--- config.mk ---
export PLATFORM = asap7
export DESIGN_NAME = uart_byte_receiver
export DESIGN_NICKNAME = d
export VERILOG_FILES = /design/src/rtl/uart_byte_receiver.sv
export SDC_FILE = /design/constraint.sdc
export NUM_CORES = 1
export LEC_CHECK = 0
export BUFFER_PORTS_ARGS = -buffer_cell BUFx2_ASAP7_75t_R
export CAP_MARGIN = 20
export CORE_MARGIN = 1.5
export CORE_UTILIZATION = 35
export CORNER = TC
export CTS_BUF_LIST = BUFx8_ASAP7_75t_R
export DETAILED_ROUTE_END_ITERATION = 12
export HOLD_SLACK_MARGIN = 3.0
export SYNTH_ARGS = -nofsm -noshare
export SYNTH_HDL_FRONTEND = slang
export SYNTH_SLANG_ARGS = --single-unit
--- constraint.sdc ---
# times in ps, capacitances in fF
create_clock -name clk -period 775 [get_ports clk]
set_clock_uncertainty 10 [all_clocks]
set_input_delay 77.5 -clock clk [delete_from_list [all_inputs] [get_ports clk]]
set_output_delay 77.5 -clock clk [all_outputs]
set_load 0.5 [all_outputs]
--- src/rtl/uart_byte_receiver.sv ---
`timescale 1ns/1ps
// rtl/uart_byte_receiver.sv - 8N1 UART receiver: 2-FF sync, glitch rejection, mid-bit sampling, stop check
module uart_byte_receiver #(
   parameter int CLK_FREQ  = 100_000_000,
   parameter int BAUD_RATE = 115200
) (
   input  logic       clk,
   input  logic       rst_n,
   input  logic       uart_rx,
   output logic [7:0] rx_data,
   output logic       rx_valid,
   output logic       frame_error,
   output logic       busy
);
   localparam int CLKS_PER_BIT = CLK_FREQ / BAUD_RATE;
   localparam int CNT_W = (CLKS_PER_BIT < 4) ? 2 : $clog2(CLKS_PER_BIT);
   localparam logic [CNT_W-1:0] HALF_LAST = CNT_W'(CLKS_PER_BIT / 2 - 1);
   localparam logic [CNT_W-1:0] BIT_LAST  = CNT_W'(CLKS_PER_BIT - 1);

   generate
      if (CLKS_PER_BIT < 4) begin : g_cfg_check
         $error("uart_byte_receiver: CLKS_PER_BIT must be at least 4");
      end
   endgenerate

   typedef enum logic [2:0] {S_IDLE, S_START, S_DATA, S_STOP, S_BREAK} state_t;

   state_t           state_q, state_d;
   logic [1:0]       sync_q, sync_d;
   logic [CNT_W-1:0] cnt_q, cnt_d;
   logic [2:0]       idx_q, idx_d;
   logic [7:0]       sreg_q, sreg_d;
   logic [7:0]       data_q, data_d;
   logic             valid_q, valid_d;
   logic             ferr_q, ferr_d;
   logic             rx_s;
   logic             tick_half;
   logic             tick_bit;

   assign rx_s      = sync_q[1];
   assign tick_half = (cnt_q == HALF_LAST);
   assign tick_bit  = (cnt_q == BIT_LAST);

   always_ff @(posedge clk or negedge rst_n) begin
      if (!rst_n) begin
         state_q <= S_IDLE;
      end else begin
         state_q <= state_d;
      end
   end

   always_comb begin
      state_d = state_q;
      case (state_q)
         S_IDLE:  if (!rx_s) state_d = S_START;
         S_START: if (tick_half) state_d = rx_s ? S_IDLE : S_DATA;
         S_DATA:  if (tick_bit && idx_q == 3'd7) state_d = S_STOP;
         S_STOP:  if (tick_bit) state_d = rx_s ? S_IDLE : S_BREAK;
         S_BREAK: if (rx_s) state_d = S_IDLE;
         default: state_d = S_IDLE;
      endcase
   end

   // The counter also restarts at each data-bit boundary, since DATA spans eight bit periods.
   always_comb begin
      sync_d  = {sync_q[0], uart_rx};
      cnt_d   = cnt_q + 1'b1;
      idx_d   = idx_q;
      sreg_d  = sreg_q;
      valid_d = 1'b0;
      ferr_d  = 1'b0;
      if (state_d != state_q || (state_q == S_DATA && tick_bit)) begin
         cnt_d = '0;
      end
      if (state_q == S_START) begin
         idx_d = 3'd0;
      end
      if (state_q == S_DATA && tick_bit) begin
         sreg_d = {rx_s, sreg_q[7:1]};
         idx_d  = idx_q + 3'd1;
      end
      if (state_q == S_STOP && tick_bit) begin
         valid_d = rx_s;
         ferr_d  = !rx_s;
      end
      data_d = valid_d ? sreg_q : data_q;
   end

   always_ff @(posedge clk or negedge rst_n) begin
      if (!rst_n) begin
         sync_q  <= 2'b11;
         cnt_q   <= '0;
         idx_q   <= 3'd0;
         sreg_q  <= 8'h00;
         data_q  <= 8'h00;
         valid_q <= 1'b0;
         ferr_q  <= 1'b0;
      end else begin
         sync_q  <= sync_d;
         cnt_q   <= cnt_d;
         idx_q   <= idx_d;
         sreg_q  <= sreg_d;
         data_q  <= data_d;
         valid_q <= valid_d;
         ferr_q  <= ferr_d;
      end
   end

   assign rx_data     = data_q;
   assign rx_valid    = valid_q;
   assign frame_error = ferr_q;
   assign busy        = (state_q != S_IDLE);

endmodule

==> flow_metrics.env, run 1 <==
export IMPL_syn_to_final_growth_pct=17.3
export IMPL_max_freq_mhz=2830
export IMPL_drtIter0Drc=21
export IMPL_die_width_um=11.7
export IMPL_period_needed_ps=353
export IMPL_fin_nets=227
export IMPL_yosys_cell_types_count=27
export IMPL_synth_xor_area_frac=0.0240
export IMPL_grt_ovfl_total=0
export IMPL_clock_root_buffer="BUFx8"
export IMPL_cts_resized_gates=0
export IMPL_ys_ff_latch=36
export IMPL_synth_async_reset_ratio=1.00
export IMPL_dr_pass1_iters=2
export IMPL_synth_simple_area_share=0.258
export IMPL_cts_buffer_depth=2
export IMPL_mostFrequentLayoutCells="DFFASRHQNx1, TIEHIx1, INVx1"
export IMPL_grt_pass1_wl_um=704
export IMPL_leakage_nw=23.6
export IMPL_grt_usage=0.0395
export IMPL_drtAntennaViolNets=0
export IMPL_synth_comb_area_leader="simple AND/OR/NAND/NOR gates"
export IMPL_drv_slew=0
export IMPL_vias=1671
export IMPL_crit_fanout=11
export IMPL_clock_sinks=36
export IMPL_yosys_area_share_adder=0
export IMPL_cts_tree="done"
export IMPL_ios=14
export IMPL_wl_per_cell_um=1.44
export IMPL_hold_viol_final=0
export IMPL_hold_class="primary input to register"
export IMPL_diodes=0
export IMPL_dieArea_um2=138
export IMPL_drt_total_wl_um=413
export IMPL_core_area_um2=72.8
export IMPL_rsz0062_at_grt="no"
export IMPL_cts_setup_buffers=0
export IMPL_grt_pass1_vias=1515
export IMPL_fin_setup_tns_ps=0
export IMPL_run_status="finished clean"
export IMPL_holdBufCountCts=0
export IMPL_powerDensity_nw_per_um2=2510
export IMPL_place_hpwl_um=292
export IMPL_insertion_delay_ps=48
export IMPL_die_h_um=11.7
export IMPL_fin_crit_sh=0.455
export IMPL_avgViaCountPerCell=5.82
export IMPL_syn_area_per_cell_um2=0.151
export IMPL_drv_cap=0
export IMPL_rows=31
export IMPL_arrival_ps=373
export IMPL_drc_errors=0
export IMPL_irDropWorstVdd_v=0.000719
export IMPL_fillers=377
export IMPL_synth_compound_area_frac=0.138
export IMPL_cts_buffers=5
export IMPL_yosysWarnings=1
export IMPL_required_ps=796
export IMPL_synth_area_leader_cell="DFFASRHQNx1"
export IMPL_crit_path_start_kind="register"
export IMPL_slew_headroom=0.492
export IMPL_grt_max_degree=37
export IMPL_htreeDepth=2
export IMPL_gp_congestion=0.509
export IMPL_netlist_area_um2=26.7
export IMPL_tightest_slew_ps=162
export IMPL_critical_path_class="register to register"
export IMPL_drive_above_1_share=0.298
export IMPL_placed_cell_area_um2=30.2
export IMPL_portBuffers=13
export IMPL_setup_viol=0
export IMPL_synth_cells=177
export IMPL_clkTransAtPathRegs_ps=16
export IMPL_final_area_um2=31.3
export IMPL_seq_area_frac_synth=0.511
export IMPL_synth_area_leaders="DFFASRHQNx1, AOI21x1, AND2x2"
export IMPL_synthDominantCellAreaShare=0.511
export IMPL_endpoint_kind="register"
export IMPL_ys_flop_type="DFFASRHQNx1"
export IMPL_initial_core_util=0.367
-- stage by stage --
step           utilization  total power, mW  setup slack [ps]  hold WS, ps  instances
2_1_floorplan            -           0.0343               465         36.6        212
3_3_place_gp         0.415           0.0356               431         36.8        279
6_report             0.430           0.0785               422         20.2        287
4_1_cts              0.430           0.0793               424         20.0        287
3_5_place_dp         0.415           0.0356               426         37.0        279
5_1_grt              0.430           0.0814               414         18.1        287
-- power by group --
group | internal, mW | switching (mW) | leakage, nW
clock network | 0.0235 | 0.0203 | 1.42
registers | 0.0320 | 0.000136 | 5.33
logic | 0.000160 | 0.00244 | 16.8
total | 0.0556 | 0.0229 | 23.6
-- logic make-up after synthesis --
group                  after synthesis
buffers and inverters               31
AO/OA/AOI/OAI                       32
XOR/XNOR                             4
other                                1
flip-flops                          36
AND/OR/NAND/NOR                     73
-- synthesized netlist by cell type, types with 2 or more instances --
master and n:
XOR2x2 3, INVx1 23, OA211x2 2, OR2x2 4, AND3x1 7, OA21x2 4
NAND2x1 5, DFFASRHQNx1 36, BUFx3 3, NOR2x1 4, AND2x2 20, OR4x1 7
AND4x2 5, OAI21x1 4, BUFx2 3, OR5x1 3, AOI21x1 16, AO21x1 4
BUFx6f 2, OR3x1 11, AND3x2 5
-- final timing paths --
check                               startpoint                      to  slack, ps  cells past startpoint
min in group asynchronous                rst_n  rx_data[5]$_DFFE_PN0P_         46                      1
setup reg to reg            cnt_q[0]$_DFF_PN0_    idx_q[1]$_DFFE_PN0P_        422                      5
setup / recovery            cnt_q[0]$_DFF_PN0_    idx_q[1]$_DFFE_PN0P_        422                      5
hold reg to reg            sync_q[0]$_DFF_PN1_     sync_q[1]$_DFF_PN1_         35                      1
hold / removal                         uart_rx     sync_q[0]$_DFF_PN1_         20                      1
max in group asynchronous                rst_n     sync_q[1]$_DFF_PN1_        637                      1
-- metal layers --
metal	up-vias	global-route usage	wire length, µm
M6	0	0	0
M5	0	0.0121	9
M2	939	0.0932	180
M7	-	0	0
M1	652	-	-
M3	70	0.0744	196
M4	10	0.0132	28
-- critical path, stage by stage (launching register included) --
cell,delay [ps]
DFFASRHQNx1,82
OR2x2,36
OR5x1,74
NOR3x1,66
AND2x2,40
OA31x2,26
-- registers in the layout (all words and copies together), names as in the netlist --
register,count
rx_data,8
state_q,3
cnt_q,10
sync_q,2
idx_q,3
frame_error,1
rx_valid,1
sreg_q,8
-- area by class of cell --
| class | count | area [µm²] | area share |
|---|---|---|---|
| flip-flops and latches | 36 | 13.6 | 0.436 |
| multi-input cells | 109 | 11.2 | 0.359 |
| well taps | 62 | 1.81 | 0.0578 |
| tie cells | 36 | 1.57 | 0.0503 |
| inverters | 23 | 1.01 | 0.0321 |
| repair buffers | 13 | 0.948 | 0.0303 |
| clock buffers | 5 | 0.875 | 0.0279 |
| clock inverters | 3 | 0.219 | 0.00699 |
(Power assumes the default switching activity.)
==> run 2: changes to the inputs <==
==> constraint.sdc (replaced) <==
# times in ps, capacitances in fF
create_clock -name clk -period 330 [get_ports clk]
set_clock_uncertainty 10 [all_clocks]
set_input_delay 33 -clock clk [delete_from_list [all_inputs] [get_ports clk]]
set_output_delay 33 -clock clk [all_outputs]
set_load 0.5 [all_outputs]
==> run 2 against run 1 <==
  * Sequential share of layout area fell by 1.9 points
  * Setup slack got worse by 400 ps
  * Combinational power rose to 2.8 times the previous value
  * Register-to-register slack got worse by 400 ps
==> flow_metrics.env, run 2 (synthesis gave the netlist of run 1 again) <==
export IMPL_die_h_um=11.7
export IMPL_drc_errors=0
export IMPL_place_hpwl_um=314
export IMPL_vias=1762
export IMPL_clock_sinks=36
export IMPL_grt_pass1_wl_um=735
export IMPL_grt_pass1_vias=1656
export IMPL_drv_slew=0
export IMPL_grt_usage=0.0411
export IMPL_critical_path_class="register to register"
export IMPL_drt_total_wl_um=439
export IMPL_dr_pass1_iters=2
export IMPL_run_status="finished clean"
export IMPL_holdBufCountCts=4
export IMPL_cts_buffer_depth=2
export IMPL_diodes=0
export IMPL_drive_above_1_share=0.347
export IMPL_cts_tree="done"
export IMPL_hold_viol_final=0
export IMPL_placed_cell_area_um2=31.3
export IMPL_period_needed_ps=303
export IMPL_r2r_cells=5
export IMPL_drtAntennaViolNets=0
export IMPL_core_area_um2=72.8
export IMPL_postLayoutCoreUtil=0.450
export IMPL_final_area_um2=32.7
export IMPL_r2r_setup_slack_ps=27
export IMPL_grt_ovfl_total=0
export IMPL_drtIter0Drc=54
export IMPL_cts_buffers=5
export IMPL_leakage_nw=26.5
export IMPL_slew_headroom=0.719
export IMPL_insertion_delay_ps=48
export IMPL_setup_viol=0
export IMPL_crit_fanout=10
export IMPL_gp_congestion=0.545
export IMPL_syn_to_final_growth_pct=22.6
export IMPL_fin_setup_tns_ps=0
export IMPL_irDropWorstVdd_v=0.00184
export IMPL_rows=31
export IMPL_dp_cells=292
export IMPL_endpoint_kind="register"
export IMPL_hold_class="primary input to async pin"
export IMPL_wl_per_cell_um=1.44
export IMPL_required_ps=362
export IMPL_r2r_end="cnt_q[8]$_DFF_PN0_"
export IMPL_rsz0062_at_grt="no"
export IMPL_top_register="cnt_q"
export IMPL_reg2reg_from="cnt_q[0]$_DFF_PN0_"
export IMPL_initial_core_util=0.367
export IMPL_clock_root_buffer="BUFx8"
export IMPL_fin_cells=304
export IMPL_fin_crit_sh=0.918
export IMPL_powerDensity_nw_per_um2=5670
export IMPL_crit_path_start_kind="register"
export IMPL_mostFrequentLayoutCells="DFFASRHQNx1, TIEHIx1, INVx1"
export IMPL_cts_resized_gates=0
export IMPL_grt_max_degree=26
export IMPL_die_width_um=11.7
export IMPL_tightest_slew_ps=90.0
export IMPL_max_freq_mhz=3300
export IMPL_htreeDepth=2
export IMPL_ios=14
export IMPL_largest_reg_flops=10
export IMPL_fin_nets=244
export IMPL_dieArea_um2=138
export IMPL_clkTransAtPathRegs_ps=15
export IMPL_portBuffers=13
export IMPL_drv_cap=0
export IMPL_arrival_ps=335
export IMPL_cts_setup_buffers=0
export IMPL_avgViaCountPerCell=5.80
-- run 2: power by group --
| part | switching [mW] | leakage, nW | internal (mW) |
|---|---|---|---|
| Combinational | 0.00605 | 19.7 | 0.00122 |
| Clock | 0.0478 | 1.42 | 0.0550 |
| Sequential | 0.000353 | 5.33 | 0.0751 |
| Total | 0.0542 | 26.5 | 0.131 |
-- run 2: routing by layer --
layer | track usage | share of wire | wire [µm] | vias to the layer above
M2 | 0.0938 | 0.44 | 191 | 1011
M3 | 0.0793 | 0.49 | 216 | 55
M4 | 0.0164 | 0.050 | 22 | 10
M7 | 0 | 0 | 0 | -
M1 | - | - | - | 686
M5 | 0.0112 | 0.018 | 8 | 0
M6 | 0 | 0 | 0 | 0
-- run 2: critical path: stages (launching register included) --
cell and delay (ps):
DFFASRHQNx1 61, OR2x2 29, OR5x1 68, OR4x1 43, AO221x1 54, AND4x2 31
-- run 2: layout make-up --
| cell class | count | area [µm²] |
|---|---|---|
| tie | 36 | 1.57 |
| fill | 396 | 40.0 |
| tap | 62 | 1.81 |
| multi-input combinational | 109 | 11.2 |
| clock buffer | 5 | 0.875 |
| clock inverter | 3 | 0.219 |
| inverter | 23 | 1.01 |
| timing repair buffer | 30 | 2.38 |
| sequential | 36 | 13.6 |
-- run 2: worst max-delay path by stage --
stage	cells past startpoint	start	end
2_1_floorplan	6	cnt_q[0]$_DFF_PN0_	rx_data[7]$_DFFE_PN0P_
3_3_place_gp	5	cnt_q[0]$_DFF_PN0_	cnt_q[0]$_DFF_PN0_
3_5_place_dp	5	cnt_q[0]$_DFF_PN0_	rx_data[3]$_DFFE_PN0P_
4_1_cts	5	cnt_q[0]$_DFF_PN0_	cnt_q[8]$_DFF_PN0_
5_1_grt	5	cnt_q[0]$_DFF_PN0_	cnt_q[9]$_DFF_PN0_
6_report	5	cnt_q[0]$_DFF_PN0_	cnt_q[8]$_DFF_PN0_
-- run 2: through the flow --
| stage | power, mW | worst slack, ps | hold WS [ps] |
|---|---|---|---|
| detailed placement | 0.0839 | 27.2 | 28.5 |
| global route | 0.193 | 17.6 | 8.57 |
| global placement | 0.0838 | 30.6 | 28.5 |
| finish | 0.186 | 27.0 | 8.51 |
| CTS | 0.188 | 27.2 | 9.35 |
| floorplan | 0.0804 | 19.9 | -3.67 |
==> run 3: changes to the inputs <==
--- a/config.mk
+++ b/config.mk
@@ -12,7 +12,9 @@
 export CORNER = TC
 export CTS_BUF_LIST = BUFx8_ASAP7_75t_R
 export DETAILED_ROUTE_END_ITERATION = 12
+export GPL_TIMING_DRIVEN = 0
 export HOLD_SLACK_MARGIN = 3.0
+export PLACE_DENSITY_LB_ADDON = 0.15
 export SYNTH_ARGS = -nofsm -noshare
 export SYNTH_HDL_FRONTEND = slang
 export SYNTH_SLANG_ARGS = --single-unit
==> run 3 against run 2 <==
  * Core utilization is 0.14 points higher
  * Final cell count decreased by 0.99%
  * Sequential cell count unchanged
  * Wire length decreased by 0.68%
  * Critical path depth unchanged
  * Via count down 3.4%
  * Global-route usage barely moved
  * Power increased by 5.8%
  * Design area grew 0.31%
  * Critical path type unchanged
  * Largest power group unchanged
==> flow_metrics.env, run 3 (synthesis gave the netlist of run 1 again) <==
export IMPL_hold_viol_final=0
export IMPL_rsz0062_at_grt="no"
export IMPL_required_ps=350
export IMPL_crit_start="cnt_q[0]$_DFF_PN0_"
export IMPL_irDropWorstVdd_v=0.00163
export IMPL_grt_usage=0.0414
export IMPL_leakage_nw=27.0
export IMPL_reg2reg_from="cnt_q[0]$_DFF_PN0_"
export IMPL_arrival_ps=341
export IMPL_final_area_um2=32.8
export IMPL_slowest_stage="DFFASRHQNx1"
export IMPL_dr_pass1_iters=2
export IMPL_clock_root_buffer="BUFx8"
export IMPL_m2Wirelength_um=202
export IMPL_crit_top_cell="OR3x1"
export IMPL_vias=1702
export IMPL_drtIter0Drc=60
export IMPL_cts_buffers=5
export IMPL_mostFrequentLayoutCells="DFFASRHQNx1, TIEHIx1, INVx1"
export IMPL_gp_congestion=0.509
export IMPL_grt_max_degree=37
export IMPL_max_freq_mhz=3120
export IMPL_cts_buffer_depth=2
export IMPL_fillers=404
export IMPL_grt_pass1_vias=1591
export IMPL_postLayoutCoreUtil=0.451
export IMPL_whs_ps=4.30
export IMPL_crit_chain="OR5x1 > OR3x1 > OR3x1 > XOR2x2 > AND3x2"
export IMPL_drive_above_1_share=0.343
export IMPL_m4_length_um=24
export IMPL_setup_worst_path_end="cnt_q[9]$_DFF_PN0_"
export IMPL_drt_total_wl_um=436
export IMPL_r2r_setup_slack_ps=9
export IMPL_powerDensity_nw_per_um2=5980
export IMPL_grt_ovfl_total=0
export IMPL_rows=31
export IMPL_cts_tree="done"
export IMPL_insertion_delay_ps=47
export IMPL_drv_slew=0
export IMPL_clkTransAtPathRegs_ps=14
export IMPL_portBuffers=13
export IMPL_wl_m3_um=199
export IMPL_cp_slowest_stage_delay_ps=78
export IMPL_fin_nets=242
export IMPL_endpoint_kind="register"
export IMPL_hold_class="primary input to async pin"
export IMPL_core_area_um2=72.8
export IMPL_r2r_cells=5
export IMPL_post_place_ws_ps=-5.02
export IMPL_place_hpwl_um=302
export IMPL_dieArea_um2=138
export IMPL_top_register="cnt_q"
export IMPL_critical_path_class="register to register"
export IMPL_placed_cell_area_um2=31.0
export IMPL_tightest_slew_ps=160
export IMPL_setup_ws_ps=9.13
export IMPL_initial_core_util=0.367
export IMPL_run_status="finished clean"
export IMPL_ios=14
export IMPL_top_layer="M5"
export IMPL_setup_viol=0
export IMPL_die_width_um=11.7
export IMPL_clock_sinks=36
export IMPL_drv_cap=0
export IMPL_largest_reg_flops=10
export IMPL_regArea_um2=13.6
export IMPL_grt_pass1_wl_um=744
export IMPL_period_needed_ps=321
export IMPL_multi_input_area_um2=11.2
export IMPL_drtAntennaViolNets=0
export IMPL_crit_fanout=6
export IMPL_crit_path_start_kind="register"
export IMPL_wl_per_cell_um=1.45
export IMPL_syn_to_final_growth_pct=23.0
export IMPL_slew_headroom=0.499
export IMPL_htreeDepth=2
export IMPL_drc_errors=0
export IMPL_fin_crit_sh=0.972
export IMPL_diodes=0
export IMPL_avgViaCountPerCell=5.65
export IMPL_r2r_end="cnt_q[9]$_DFF_PN0_"
export IMPL_die_h_um=11.7
==> run 3: report_power, final <==
group / leakage [nW] / internal, mW / switching, mW
Combinational: 20.0 / 0.000676 / 0.00582
Sequential: 5.33 / 0.0752 / 0.000314
Clock: 1.67 / 0.0717 / 0.0425
Total: 27.0 / 0.148 / 0.0487
==> run 3: layout make-up <==
| cell class | count | area share |
|---|---|---|
| Multi-Input combinational cell | 109 | 0.342 |
| Tie cell | 36 | 0.0480 |
| Inverter | 23 | 0.0306 |
| Timing Repair Buffer | 20 | 0.0466 |
| Sequential cell | 36 | 0.416 |
| Clock buffer | 7 | 0.0373 |
| Tap cell | 62 | 0.0551 |
| Buffer | 8 | 0.0244 |
==> run 3: worst max-delay path, delay by kind of cell, from the launching register on <==
| family | cells | cell delay, ps |
|---|---|---|
| flip-flops | 1 | 78 |
| AND/OR/NAND/NOR | 4 | 179 |
| XOR/XNOR | 1 | 35 |
==> run 3: metrics by stage <==
stage | instances | TNS [ps] | power, mW
global placement | 287 | -36.5 | 0.0835
finish | 301 | 0 | 0.196
global route | 301 | 0 | 0.203
floorplan | 212 | 0 | 0.0804
detailed placement | 287 | -22.3 | 0.0835
CTS | 296 | 0 | 0.199
==> run 3: per-layer routing <==
metal  global-route usage  up-vias
M7                      0        -
M6                      0        0
M5                 0.0124        0
M4                 0.0146       10
M3                 0.0726       49
M2                  0.104      962
M1                      -      681
==> run 3: how the worst min path moves through the flow <==
stage          slack (ps)                    to    start  depth (start not counted)
6_report                4  idx_q[1]$_DFFE_PN0P_    rst_n                          1
5_1_grt                 7  idx_q[1]$_DFFE_PN0P_    rst_n                          1
4_1_cts                 6  idx_q[1]$_DFFE_PN0P_    rst_n                          1
3_5_place_dp           29   sync_q[0]$_DFF_PN1_  uart_rx                          1
3_3_place_gp           28   sync_q[0]$_DFF_PN1_  uart_rx                          1
2_1_floorplan          -4   sync_q[0]$_DFF_PN1_    rst_n                          0
==> run 3: what timing repair did <==
item                                    in CTS  in global routing
hold endpoints to repair                     1                  0
setup buffers                                0                  5
gates resized for setup                      0                  2
hold buffers                                 2                  0
endpoints found under the setup margin       0                 12
